===== src/rtl/io_responder.sv =====
// io_responder: memory-mapped IO target on the LSU request/response bus.
// Owns the LEDR/LEDG/LCD/HEX output registers and serves synchronized switches.
// One transaction in flight, with WAIT_CYCLES extra access cycles before the response.
// Optional feature macro: IO_RESP_ERR_EN (when undefined, o_rsp_err is tied to 0).
module io_responder #(
  parameter int unsigned WAIT_CYCLES = 1,
  parameter int unsigned SYNC_STAGES = 2
) (
  input  logic        i_clk,
  input  logic        i_reset,
  input  logic        i_req_vld,
  output logic        o_req_rdy,
  input  logic [31:0] i_req_addr,
  input  logic        i_req_wren,
  input  logic [31:0] i_req_wdata,
  input  logic [3:0]  i_req_bmask,
  output logic        o_rsp_vld,
  input  logic        i_rsp_rdy,
  output logic [31:0] o_rsp_rdata,
  output logic        o_rsp_err,
  input  logic [31:0] i_io_sw,
  output logic [31:0] o_io_ledr,
  output logic [31:0] o_io_ledg,
  output logic [31:0] o_io_lcd,
  output logic [6:0]  o_io_hex0,
  output logic [6:0]  o_io_hex1,
  output logic [6:0]  o_io_hex2,
  output logic [6:0]  o_io_hex3,
  output logic [6:0]  o_io_hex4,
  output logic [6:0]  o_io_hex5,
  output logic [6:0]  o_io_hex6,
  output logic [6:0]  o_io_hex7
);

  typedef enum logic [1:0] {IDLE, ACCESS, RESP} state_t;

  state_t      state, state_nxt;
  logic [19:0] addr_q;
  logic        wren_q;
  logic [31:0] wdata_q;
  logic [3:0]  bmask_q;
  logic [3:0]  cnt;
  logic [31:0] rdata_q;
  logic        err_q;
  logic [31:0] ledr, ledg, lcd;
  logic [6:0]  hex [8];
  logic [31:0] sync [SYNC_STAGES];
  logic        commit;
  logic        sel_ledr, sel_ledg, sel_hexlo, sel_hexhi, sel_lcd, sel_sw;
  logic        acc_err;
  logic [31:0] rd_data;
  logic        unused_bits;

  // Only the window/region nibbles of the address matter after acceptance.
  assign unused_bits = ^i_req_addr[11:0];

  assign commit    = (state == ACCESS) && (cnt == 4'd0);
  assign o_req_rdy = (state == IDLE);
  assign o_rsp_vld = (state == RESP);

  // State register.
  always_ff @(posedge i_clk or negedge i_reset) begin
    if (!i_reset) state <= IDLE;
    else          state <= state_nxt;
  end

  // Next-state logic: accept in IDLE, count down in ACCESS, hand off in RESP.
  always_comb begin
    state_nxt = state;
    case (state)
      IDLE:    if (i_req_vld) state_nxt = ACCESS;
      ACCESS:  if (cnt == 4'd0) state_nxt = RESP;
      RESP:    if (i_rsp_rdy) state_nxt = IDLE;
      default: state_nxt = IDLE;
    endcase
  end

  // Request latch and wait-state counter.
  always_ff @(posedge i_clk or negedge i_reset) begin
    if (!i_reset) begin
      addr_q  <= '0;
      wren_q  <= 1'b0;
      wdata_q <= '0;
      bmask_q <= '0;
      cnt     <= '0;
    end else if (state == IDLE && i_req_vld) begin
      addr_q  <= i_req_addr[31:12];
      wren_q  <= i_req_wren;
      wdata_q <= i_req_wdata;
      bmask_q <= i_req_bmask;
      cnt     <= 4'(WAIT_CYCLES);
    end else if (state == ACCESS && cnt != 4'd0) begin
      cnt <= cnt - 4'd1;
    end
  end

  // Address decode and read mux for the latched request.
  always_comb begin
    sel_ledr  = 1'b0;
    sel_ledg  = 1'b0;
    sel_hexlo = 1'b0;
    sel_hexhi = 1'b0;
    sel_lcd   = 1'b0;
    sel_sw    = 1'b0;
    rd_data   = '0;
    if (addr_q[19:4] == 16'h1000) begin
      case (addr_q[3:0])
        4'h0: sel_ledr  = 1'b1;
        4'h1: sel_ledg  = 1'b1;
        4'h2: sel_hexlo = 1'b1;
        4'h3: sel_hexhi = 1'b1;
        4'h4: sel_lcd   = 1'b1;
        4'h5: sel_sw    = 1'b1;
        default: ;
      endcase
    end
    acc_err = !(sel_ledr | sel_ledg | sel_hexlo | sel_hexhi | sel_lcd | sel_sw)
              || (wren_q && sel_sw);
    if (sel_ledr)  rd_data = ledr;
    if (sel_ledg)  rd_data = ledg;
    if (sel_hexlo) rd_data = {1'b0, hex[3], 1'b0, hex[2], 1'b0, hex[1], 1'b0, hex[0]};
    if (sel_hexhi) rd_data = {1'b0, hex[7], 1'b0, hex[6], 1'b0, hex[5], 1'b0, hex[4]};
    if (sel_lcd)   rd_data = lcd;
    if (sel_sw)    rd_data = sync[SYNC_STAGES-1];
  end

  // Response capture at commit; held stable through RESP.
  always_ff @(posedge i_clk or negedge i_reset) begin
    if (!i_reset) begin
      rdata_q <= '0;
      err_q   <= 1'b0;
    end else if (commit) begin
      rdata_q <= (wren_q || acc_err) ? '0 : rd_data;
      err_q   <= acc_err;
    end
  end

  assign o_rsp_rdata = rdata_q;
`ifdef IO_RESP_ERR_EN
  assign o_rsp_err = err_q;
`else
  assign o_rsp_err = 1'b0 & err_q;
`endif

  // Output registers: byte-enabled store at commit; SW and unmapped are never written.
  always_ff @(posedge i_clk or negedge i_reset) begin
    if (!i_reset) begin
      ledr <= '0;
      ledg <= '0;
      lcd  <= '0;
      for (int unsigned i = 0; i < 8; i++) hex[i] <= 7'h7F;
    end else if (commit && wren_q) begin
      for (int unsigned i = 0; i < 4; i++) begin
        if (bmask_q[i]) begin
          if (sel_ledr)  ledr[8*i +: 8] <= wdata_q[8*i +: 8];
          if (sel_ledg)  ledg[8*i +: 8] <= wdata_q[8*i +: 8];
          if (sel_lcd)   lcd[8*i +: 8]  <= wdata_q[8*i +: 8];
          if (sel_hexlo) hex[i]         <= wdata_q[8*i +: 7];
          if (sel_hexhi) hex[4+i]       <= wdata_q[8*i +: 7];
        end
      end
    end
  end

  // Switch synchronizer chain.
  always_ff @(posedge i_clk or negedge i_reset) begin
    if (!i_reset) begin
      for (int unsigned i = 0; i < SYNC_STAGES; i++) sync[i] <= '0;
    end else begin
      sync[0] <= i_io_sw;
      for (int unsigned i = 1; i < SYNC_STAGES; i++) sync[i] <= sync[i-1];
    end
  end

  assign o_io_ledr = ledr;
  assign o_io_ledg = ledg;
  assign o_io_lcd  = lcd;
  assign o_io_hex0 = hex[0];
  assign o_io_hex1 = hex[1];
  assign o_io_hex2 = hex[2];
  assign o_io_hex3 = hex[3];
  assign o_io_hex4 = hex[4];
  assign o_io_hex5 = hex[5];
  assign o_io_hex6 = hex[6];
  assign o_io_hex7 = hex[7];

endmodule


===== config.mk =====
export PLATFORM = asap7
export DESIGN_NAME = io_responder
export DESIGN_NICKNAME = d
export VERILOG_FILES = /design/src/rtl/io_responder.sv
export SDC_FILE = /design/constraint.sdc
export NUM_CORES = 1
export LEC_CHECK = 0
export CORE_MARGIN = 1
export CORE_UTILIZATION = 30
export CORNER = BC
export DETAILED_ROUTE_END_ITERATION = 8
export DONT_BUFFER_PORTS = 1
export PLACE_DENSITY = 0.43
export REMOVE_ABC_BUFFERS = 1
export SLEW_MARGIN = 0
export SYNTH_ARGS = -nofsm -noshare
export SYNTH_HDL_FRONTEND = slang
export SYNTH_SLANG_ARGS = --single-unit

===== constraint.sdc =====
# times in ps, capacitances in fF
create_clock -name i_clk -period 300 [get_ports i_clk]
set_input_delay 0 -clock i_clk [delete_from_list [all_inputs] [get_ports i_clk]]
set_output_delay 0 -clock i_clk [all_outputs]
set_load 1 [all_outputs]

Yosys cells after proc, flatten, opt, wreduce, memory -nomap -nowiden
Index checks and enable logic that the tools add are counted.
Widths: inputs -> output; s select.
Cells by class
  $add $sub $neg: 1
  $mul: 0
  div/mod/pow operators: 0
  magnitude comparators: 0
  equal/unequal tests: 11
  shifts and indexed selects: 0
  muxes and demuxes: 25
  bitwise operators: 5
  reductions and logical operators: 34
Operators by type and width (count)
  $mux 32: 7
  $reduce_and 3->1: 21
  $eq 16x13->1 const B: 1
  $mux 1: 12
  $eq 4x2->1 const B: 2
  $eq 4x3->1 const B: 2
  $logic_not 4->1: 2
  $mux 4: 2
  $mux 2: 3
  $pmux 2 s3: 1
  $logic_and 1x1->1: 5
  $or 1x1->1: 5
  $eq 4x1->1 const B: 1
  $ne 2x2->1 const B: 2
  $reduce_bool 4->1: 1
  $sub 4x1->4 const B: 1
  $eq 2x1->1 const B: 1
  $eq 2x2->1 const B: 1
  $logic_not 2->1: 1
  $logic_or 1x1->1: 2
  $ne 2x1->1 const B: 1
  $reduce_bool 2->1: 1
  $logic_not 1->1: 1
Storage, ports and cells
  flip-flop bits (word level): 311
  latch bits: 0
  memory bits (writable): 0
  memory bits (read-only): 0
  input port bits: 105
  output and inout bits: 187
  word-level logic and storage cells: 105
  memories: 0

Depth between registers and ports, before layout
Gate-level depths: netlist of run 1.
  word-level depth: 12
  mapped depth: 8
  gate-level depth less buffers: 5

Worst setup path before layout of run 1
No wires, ideal clock.
  path type: register to register
  start: reg cnt[1]
  end: reg ledg[15] (netlist: o_io_ledg[15])
  library setup time: 15.2 ps
  data arrival time: 210.0 ps
  required time: 284.8 ps
  path slack: 74.8 ps
  stages on the path, launching flop included: 8
  path buffers: 2
  period minus slack after synthesis: 225.2 ps
  cells stage by stage: DFFASRHQNx1 -> NAND3x2 -> OR5x1 -> BUFx6f -> BUFx6f -> OR5x2 -> AND2x2 -> AOI21x1
On the way
  longest elaborated chain between the ends: 4
Ends and longest elaborated chain
  from (decl): RTL line 42  | logic [3:0] cnt;
  from (signal assigned): RTL line 91  | cnt <= 4'(WAIT_CYCLES);
  from (signal assigned): RTL line 93  | cnt <= cnt - 4'd1;
  $logic_not 4->1: RTL line 57  | assign commit = (state == ACCESS) && (cnt == 4'd0);
  $logic_and 1x1->1: RTL line 57
  $logic_and 1x1->1: RTL line 152  | end else if (commit && wren_q) begin
  $reduce_and 3->1 (no source line)
  to (signal, indexed assignment): RTL line 156  | if (sel_ledg) ledg[8*i +: 8] <= wdata_q[8*i +: 8];
  to (decl): RTL line 45  | logic [31:0] ledr, ledg, lcd;
No other way between the ends.
A chain may end at the register's enable or synchronous reset.

Final worst setup path of run 1
  start: reg addr_q[19]
  end: reg lcd[1] (netlist: o_io_lcd[1])
On the way
  longest elaborated chain between the ends: 3
Ends and longest elaborated chain
  from (decl): RTL line 38  | logic [19:0] addr_q;
  from (signal assigned): RTL line 87  | addr_q <= i_req_addr[31:12];
  $eq 16x13->1: RTL line 106  | if (addr_q[19:4] == 16'h1000) begin
  $mux 1: RTL line 106
  $reduce_and 3->1 (no source line)
  to (signal, indexed assignment): RTL line 157  | if (sel_lcd) lcd[8*i +: 8] <= wdata_q[8*i +: 8];
  to (decl): RTL line 45
No other way between the ends.

==> impl_results.md, run 1 <==
* Final Critical Period at between 200 and 300 ps
* Root Buffer: BUFx8
* Placed cell count at ~1.9k
* Sw Share at around two fifths
* Largest net degree at the start of global routing at roughly 180
* Max-slew violations at 0
* Max rail drop VDD at 6.08 mV
* CP startpoint: addr_q[19]
* Leak pwr at around 130 nW
* Seq/Total Area, Yosys at 54.1%
* CP startpoint kind: flop
* Period Utilization, post-route at 87.3%
* Die X at roughly 29 µm
* Slew HR at between 10% and 20%
* Non-Filler Instances at 2566
* WL/cell at about 2.7 µm
* First-pass detailed-route iteration total at 4
* RD Place Congestion at 0.558
* Final ANT Viol Nets at 0
* Switching pwr at 0.00187 W
* Clk network pwr share at about a quarter
* WL final at approximately 7 mm
* Yosys warning count at 1
* Cell Pwr Density at about 17000 nW/µm²
* Core Area at between 700 and 800 µm²
* Final design utilization at between 30% and 40%
* H-Tree Depth at 1
* Global route overflow at 0
* Int Pwr at between 0.002 and 0.003 W
* CP delay by family, top: simple AND/OR/NAND/NOR gates
* Synth area leaders: DFFASRHQNx1 (54%), AOI21x1 (8.2%), AND2x2 (5.5%)
* Worst-Margin Slew at about 270 ps
* CTS tree: done
* First-pass GRT wire length at between 9 and 10 mm
* Worst Hold Class: input port to flop
* Total power at between 0.004 and 0.005 W
* Clk Latency, worst-skew pair at between 70 and 80 ps
* Hold Vio Cnt, Final at 0
* Worst path bufs/invs at 0
* DP HPWL at roughly 4.6 mm
* Reg2reg start: addr_q[19]
* Data required time of the worst path at approximately 350 ps
* Mapped Cells at ~1.4k
* Synthesized flop and latch total at between 300 and 400
* CP max-delay cell: NAND3x1
* GRT Total Usage at a little under a tenth
* Layout Nets at between 2k and 2.5k
* DP Area at approximately 230 µm²
* Num Clock Sinks at between 300 and 400
* Ant diodes at 0
* Initial core utilization at a little under a third
* Vias in the first global route at 14.5k
* Synth cell count leaders: DFFASRHQNx1 (311), INVx1 (227), AOI21x1 (153)
* Cell taking the most area after synthesis: DFFASRHQNx1
* Cell with the most instances after synthesis: DFFASRHQNx1
* Post-synth cell types at 39
* Mapped cell area at between 200 and 250 µm²
* WHS at between 1 and 1.5 ps
* FMAX at ~3800 MHz
* Critical path capture point type: flop
* Unrepaired setup endpoints after global routing: no
* Max-cap viol count at 0
* Clock slew seen by the registers of the worst setup and hold paths at around 15 ps
* Seq pwr share at 34.4%
* CTS buffer count at 19
* Final Setup Violations at 0
* CP arrival at between 300 and 400 ps
* Vias per Instance at about 6.6
* Row Count at about 100
* Post-route cell area at between 200 and 300 µm²
* Die height at roughly 29 µm
* P&R area growth vs syn at 30.9%
* Critical path class: flop to flop
* Asr flop ratio synth at 100%
* Critical Path Fanout Max at 17
* Primary FF master, synth: DFFASRHQNx1
* Clock Path Buffers at 3
* Top Ports at about 300
* Hold Crit Start: i_req_wdata[29]
* CP cell instances: AND4x1 -> NAND3x1 -> NOR3x1 -> AND3x1 -> AOI21x1
* Combinational share of power at around two fifths
* Status: finished, final reports clean
* DR vias at ~17k
* Initial DRC count at about 290
* Area fraction of the dominant cell type after synthesis at between 50 and 60%
* Port Buffers at 0
* Die ar. at 839 µm²
* Ratio of cells with drive above 1 in the final layout at about two fifths
* Slowest stage delay, CP at ~49 ps
* DRC Markers at 0
* Post-Syn Area per Cell at approximately 0.15 µm²
* Worst Skew at between 9 and 10 ps
==> power by group through the flow <==
stage | clock network [W] | registers, W | logic (W)
floorplan | 0 | 0.00175 | 0.00101
global placement | 0 | 0.00169 | 0.00128
finish | 0.00121 | 0.00166 | 0.00196
global route | 0.00128 | 0.00168 | 0.00206
CTS | 0.00124 | 0.00167 | 0.00181
detailed placement | 0 | 0.00169 | 0.00128
==> sequential cells by signal (all words and copies together) (netlist names), 7 cells and up <==
signal	count
sync	64
o_io_lcd	32
o_io_ledg	32
o_io_ledr	32
o_rsp_rdata	32
wdata_q	32
addr_q	20
o_io_hex0	7
o_io_hex1	7
o_io_hex2	7
o_io_hex3	7
o_io_hex4	7
o_io_hex5	7
o_io_hex6	7
o_io_hex7	7
==> routing by layer <==
layer / vias up / wire length, µm / global-route usage, %
M1: 6092 / - / -
M3: 900 / 3420 / 19.4
M5: 0 / 199 / 1.64
M7: - / 0 / 0
M4: 198 / 712 / 3.96
M2: 9850 / 2630 / 21.3
M6: 0 / 0 / 0
==> tightest hold or removal path, stage by stage <==
cell and delay, ps:
BUFx2 10, BUFx2 12, BUFx2 12, AO21x1 13, BUFx2 12, BUFx2 12
BUFx2 12
==> cell type report <==
class | instances | area [µm²]
Multi-Input combinational cell | 781 | 80.0
Tie cell | 312 | 13.6
Fill cell | 3589 | 433
Clock buffer | 29 | 7.01
Sequential cell | 311 | 118
Timing Repair Buffer | 655 | 49.6
Clock inverter | 2 | 0.146
Tap cell | 248 | 7.23
Inverter | 228 | 9.99
==> stage by stage <==
| step | TNS (ps) | worst slack [ps] |
|---|---|---|
| floorplan | -25942 | -202 |
| global placement | 0 | 48.0 |
| detailed placement | 0 | 46.4 |
| CTS | 0 | 40.3 |
| global route | 0 | 27.6 |
| finish | 0 | 38.0 |
==> cell usage in the layout (no fill, tap or decap), drive strengths merged <==
cell type and n:
OR4 4, OAI21 1, XNOR2 1, OR5 19, NOR2 75, NAND3 2
AOI21 153, AOI22 8, AO33 1, OR2 4, AND5 1, AND2 137
OA211 34, DFFASRHQN 311, TIELO 1, OA21 39, AO221 12, AO32 40
AO21 112, AO22 11, AND4 9, NOR3 1, AND3 26, OAI22 1
NAND2 89, TIEHI 311, OR3 1, INV 230, BUF 684
==> kinds of logic (layout without fill, tap and decap cells) <==
logic type / Yosys count / count (layout) / share of synthesized area (%)
simple gates: 368 / 368 / 15.9
xor+xnor: 1 / 1 / 0.0735
compound gates: 412 / 412 / 20.7
flops: 311 / 311 / 54.1
buf+inv: 339 / 914 / 9.29
other cells: 2 / 312 / 0.0401
==> final timing paths <==
check	cells after the start	slack, ps	to
worst max-delay path	5	38	o_io_lcd[1]
worst min-delay path	7	1	wdata_q[29]
worst max register to register	5	38	o_io_lcd[1]
worst min register to register	1	26	sync[0]
max in group asynchronous	9	70	o_io_hex1[5]
min in group asynchronous	8	15	addr_q[6]
==> what timing repair did <==
| action | CTS | global route |
|---|---|---|
| resized for setup | 0 | 0 |
| endpoints found under the hold margin | 386 | 65 |
| hold buffers | 391 | 235 |
| setup buffers | 0 | 0 |
Power figures use the tool's default switching activity.
==> inputs of run 2 (changes only) <==
- CAP_MARGIN: default -> 10
- clock period: 300 -> 340 ps (I/O delays scaled with it)
==> impl_results.md, run 2 (synthesized netlist as in run 1, its figures left out) <==
* Final worst-path setup slack at approximately 57 ps
* Die height at 29.0 µm
* Leak pwr at 134 nW
* Top Ports at about 290
* Hold Vio Cnt, Final at 0
* FMAX at 3530 MHz
* Root Buffer: BUFx8
* Max FFs per register at 64
* Final Setup Violations at 0
* First-pass detailed-route iteration total at 4
* P&R area growth vs syn at 30.6%
* Slew HR at 21.4%
* Unrepaired setup endpoints after global routing: no
* Worst Skew at approximately 7 ps
* Data required time of the worst path at slightly below 400 ps
* Critical R2R Capture: o_io_lcd[1]
* CTS resizes at 0
* Setup WS pre-CTS at between 60 and 70 ps
* Num Clock Sinks at a little over 300
* Clock Path Buffers at 3
* CTS buffer count at 19
* WL final at between 6 and 7 mm
* WL M2 at ~2.7 mm
* DRC Markers at 0
* Core Area at 719 µm²
* Worst R2R Setup Slack at approximately 57 ps
* DP Area at ~230 µm²
* Footprint of the multi-input gates at about 80 µm²
* CP startpoint: cnt[1]
* M3 Wirelength at roughly 3.3 mm
* Vias in the first global route at around 14k
* Worst Hold Class: input port to flop
* Largest net degree at the start of global routing at roughly 180
* Fill count at between 3k and 4k
* Die ar. at 839 µm²
* Final ANT Viol Nets at 0
* Initial DRC count at ~270
* Die X at roughly 29 µm
* DR vias at 17.1k
* Post-route cell area at 285 µm²
* Cells on worst reg2reg path at 5
* Max rail drop VDD at roughly 5.9 mV
* Layout Nets at about 2.4k
* Period Utilization, post-route at a little over four fifths
* Clock slew seen by the registers of the worst setup and hold paths at 14 ps
* Critical Path Fanout Max at 23
* Ant diodes at 0
* CP arrival at 334 ps
* First-pass GRT wire length at 9.47 mm
* Reg2reg start: cnt[1]
* CP startpoint kind: flop
* RD Place Congestion at 0.556
* Final design utilization at about two fifths
* DP HPWL at about 4.5 mm
* Top Metal Used: M5
* Status: finished, final reports clean
* CTS tree: done
* Final Critical Period at about 280 ps
* Vias per Instance at around 6.7
* Biggest register: sync
* GRT Total Usage at under 10%
* Hold Crit Depth at 7
* Crit path to: o_io_lcd[1]
* Port Buffers at 0
* Most frequent cells in the layout: BUFx2 (628), DFFASRHQNx1 (311), TIEHIx1 (311)
* Clk Latency, worst-skew pair at approximately 69 ps
* H-Tree Depth at 1
* Worst-Margin Slew at between 200 and 300 ps
* Ratio of cells with drive above 1 in the final layout at between 30% and 40%
* M4 routed WL at just over 700 µm
* Critical path class: flop to flop
* Critical path capture point type: flop
* Storage element area at about 120 µm²
* Row Count at slightly below 100
* Global route overflow at 0
* Most common cell after layout, fill and taps aside: BUFx2
* Post-CTS Setup Bufs at 0
* Cts hold-fix bufs at between 300 and 400
* Initial core utilization at a little under a third
* WL/cell at ~2.7 µm
* Max-slew violations at 0
* Cell Pwr Density at 14900 nW/µm²
* Max-cap viol count at 0
run 2: critical path, cell delays in order, from the launching register on:
cell	delay (ps)
DFFASRHQNx1	61
NAND3x2	24
OR5x1	63
NOR2x1	38
AND3x1	48
AOI21x1	16
run 2: routing by layer:
layer  vias to the layer above  global-route usage (%)
M1                        6078                       -
M4                         209                    3.95
M3                         977                    18.9
M2                        9866                    21.3
M7                           -                       0
M6                           0                       0
M5                           0                    1.92
run 2: how the worst min path moves through the flow:
| stage | slack, ps | from | end |
|---|---|---|---|
| floorplan | -26 | i_reset | o_io_hex0[0] |
| global placement | -16 | i_reset | addr_q[4] |
| detailed placement | -16 | i_reset | addr_q[4] |
| CTS | -55 | i_io_sw[26] | sync[58] |
| global route | -0.06 | i_req_wdata[29] | wdata_q[29] |
| finish | 2 | i_req_wdata[29] | wdata_q[29] |
run 2: area by class of cell:
class	count	share of cell area, %
Sequential cell	311	41.4
Timing Repair Buffer	647	17.2
Clock buffer	26	2.35
Multi-Input combinational cell	781	28.1
Inverter	228	3.51
Clock inverter	6	0.174
Tie cell	312	4.79
Tap cell	248	2.54
run 2: power by group:
group	switching, W	internal (W)	total (W)	leakage (nW)
Clock	0.000513	0.000557	0.00107	6.93
Sequential	0.000306	0.00115	0.00146	33.1
Combinational	0.000837	0.000891	0.00173	93.7
Total	0.00166	0.00260	0.00425	134
run 2: per-stage QoR:
step / power (W) / instances / TNS, ps / hold WS (ps)
floorplan: 0.00244 / 1632 / -16342 / -25.8
global placement: 0.00260 / 1900 / 0 / -16.4
detailed placement: 0.00260 / 1900 / 0 / -16.3
CTS: 0.00413 / 2319 / 0 / -54.5
global route: 0.00441 / 2559 / 0 / -0.0595
finish: 0.00425 / 2559 / 0 / 2.45
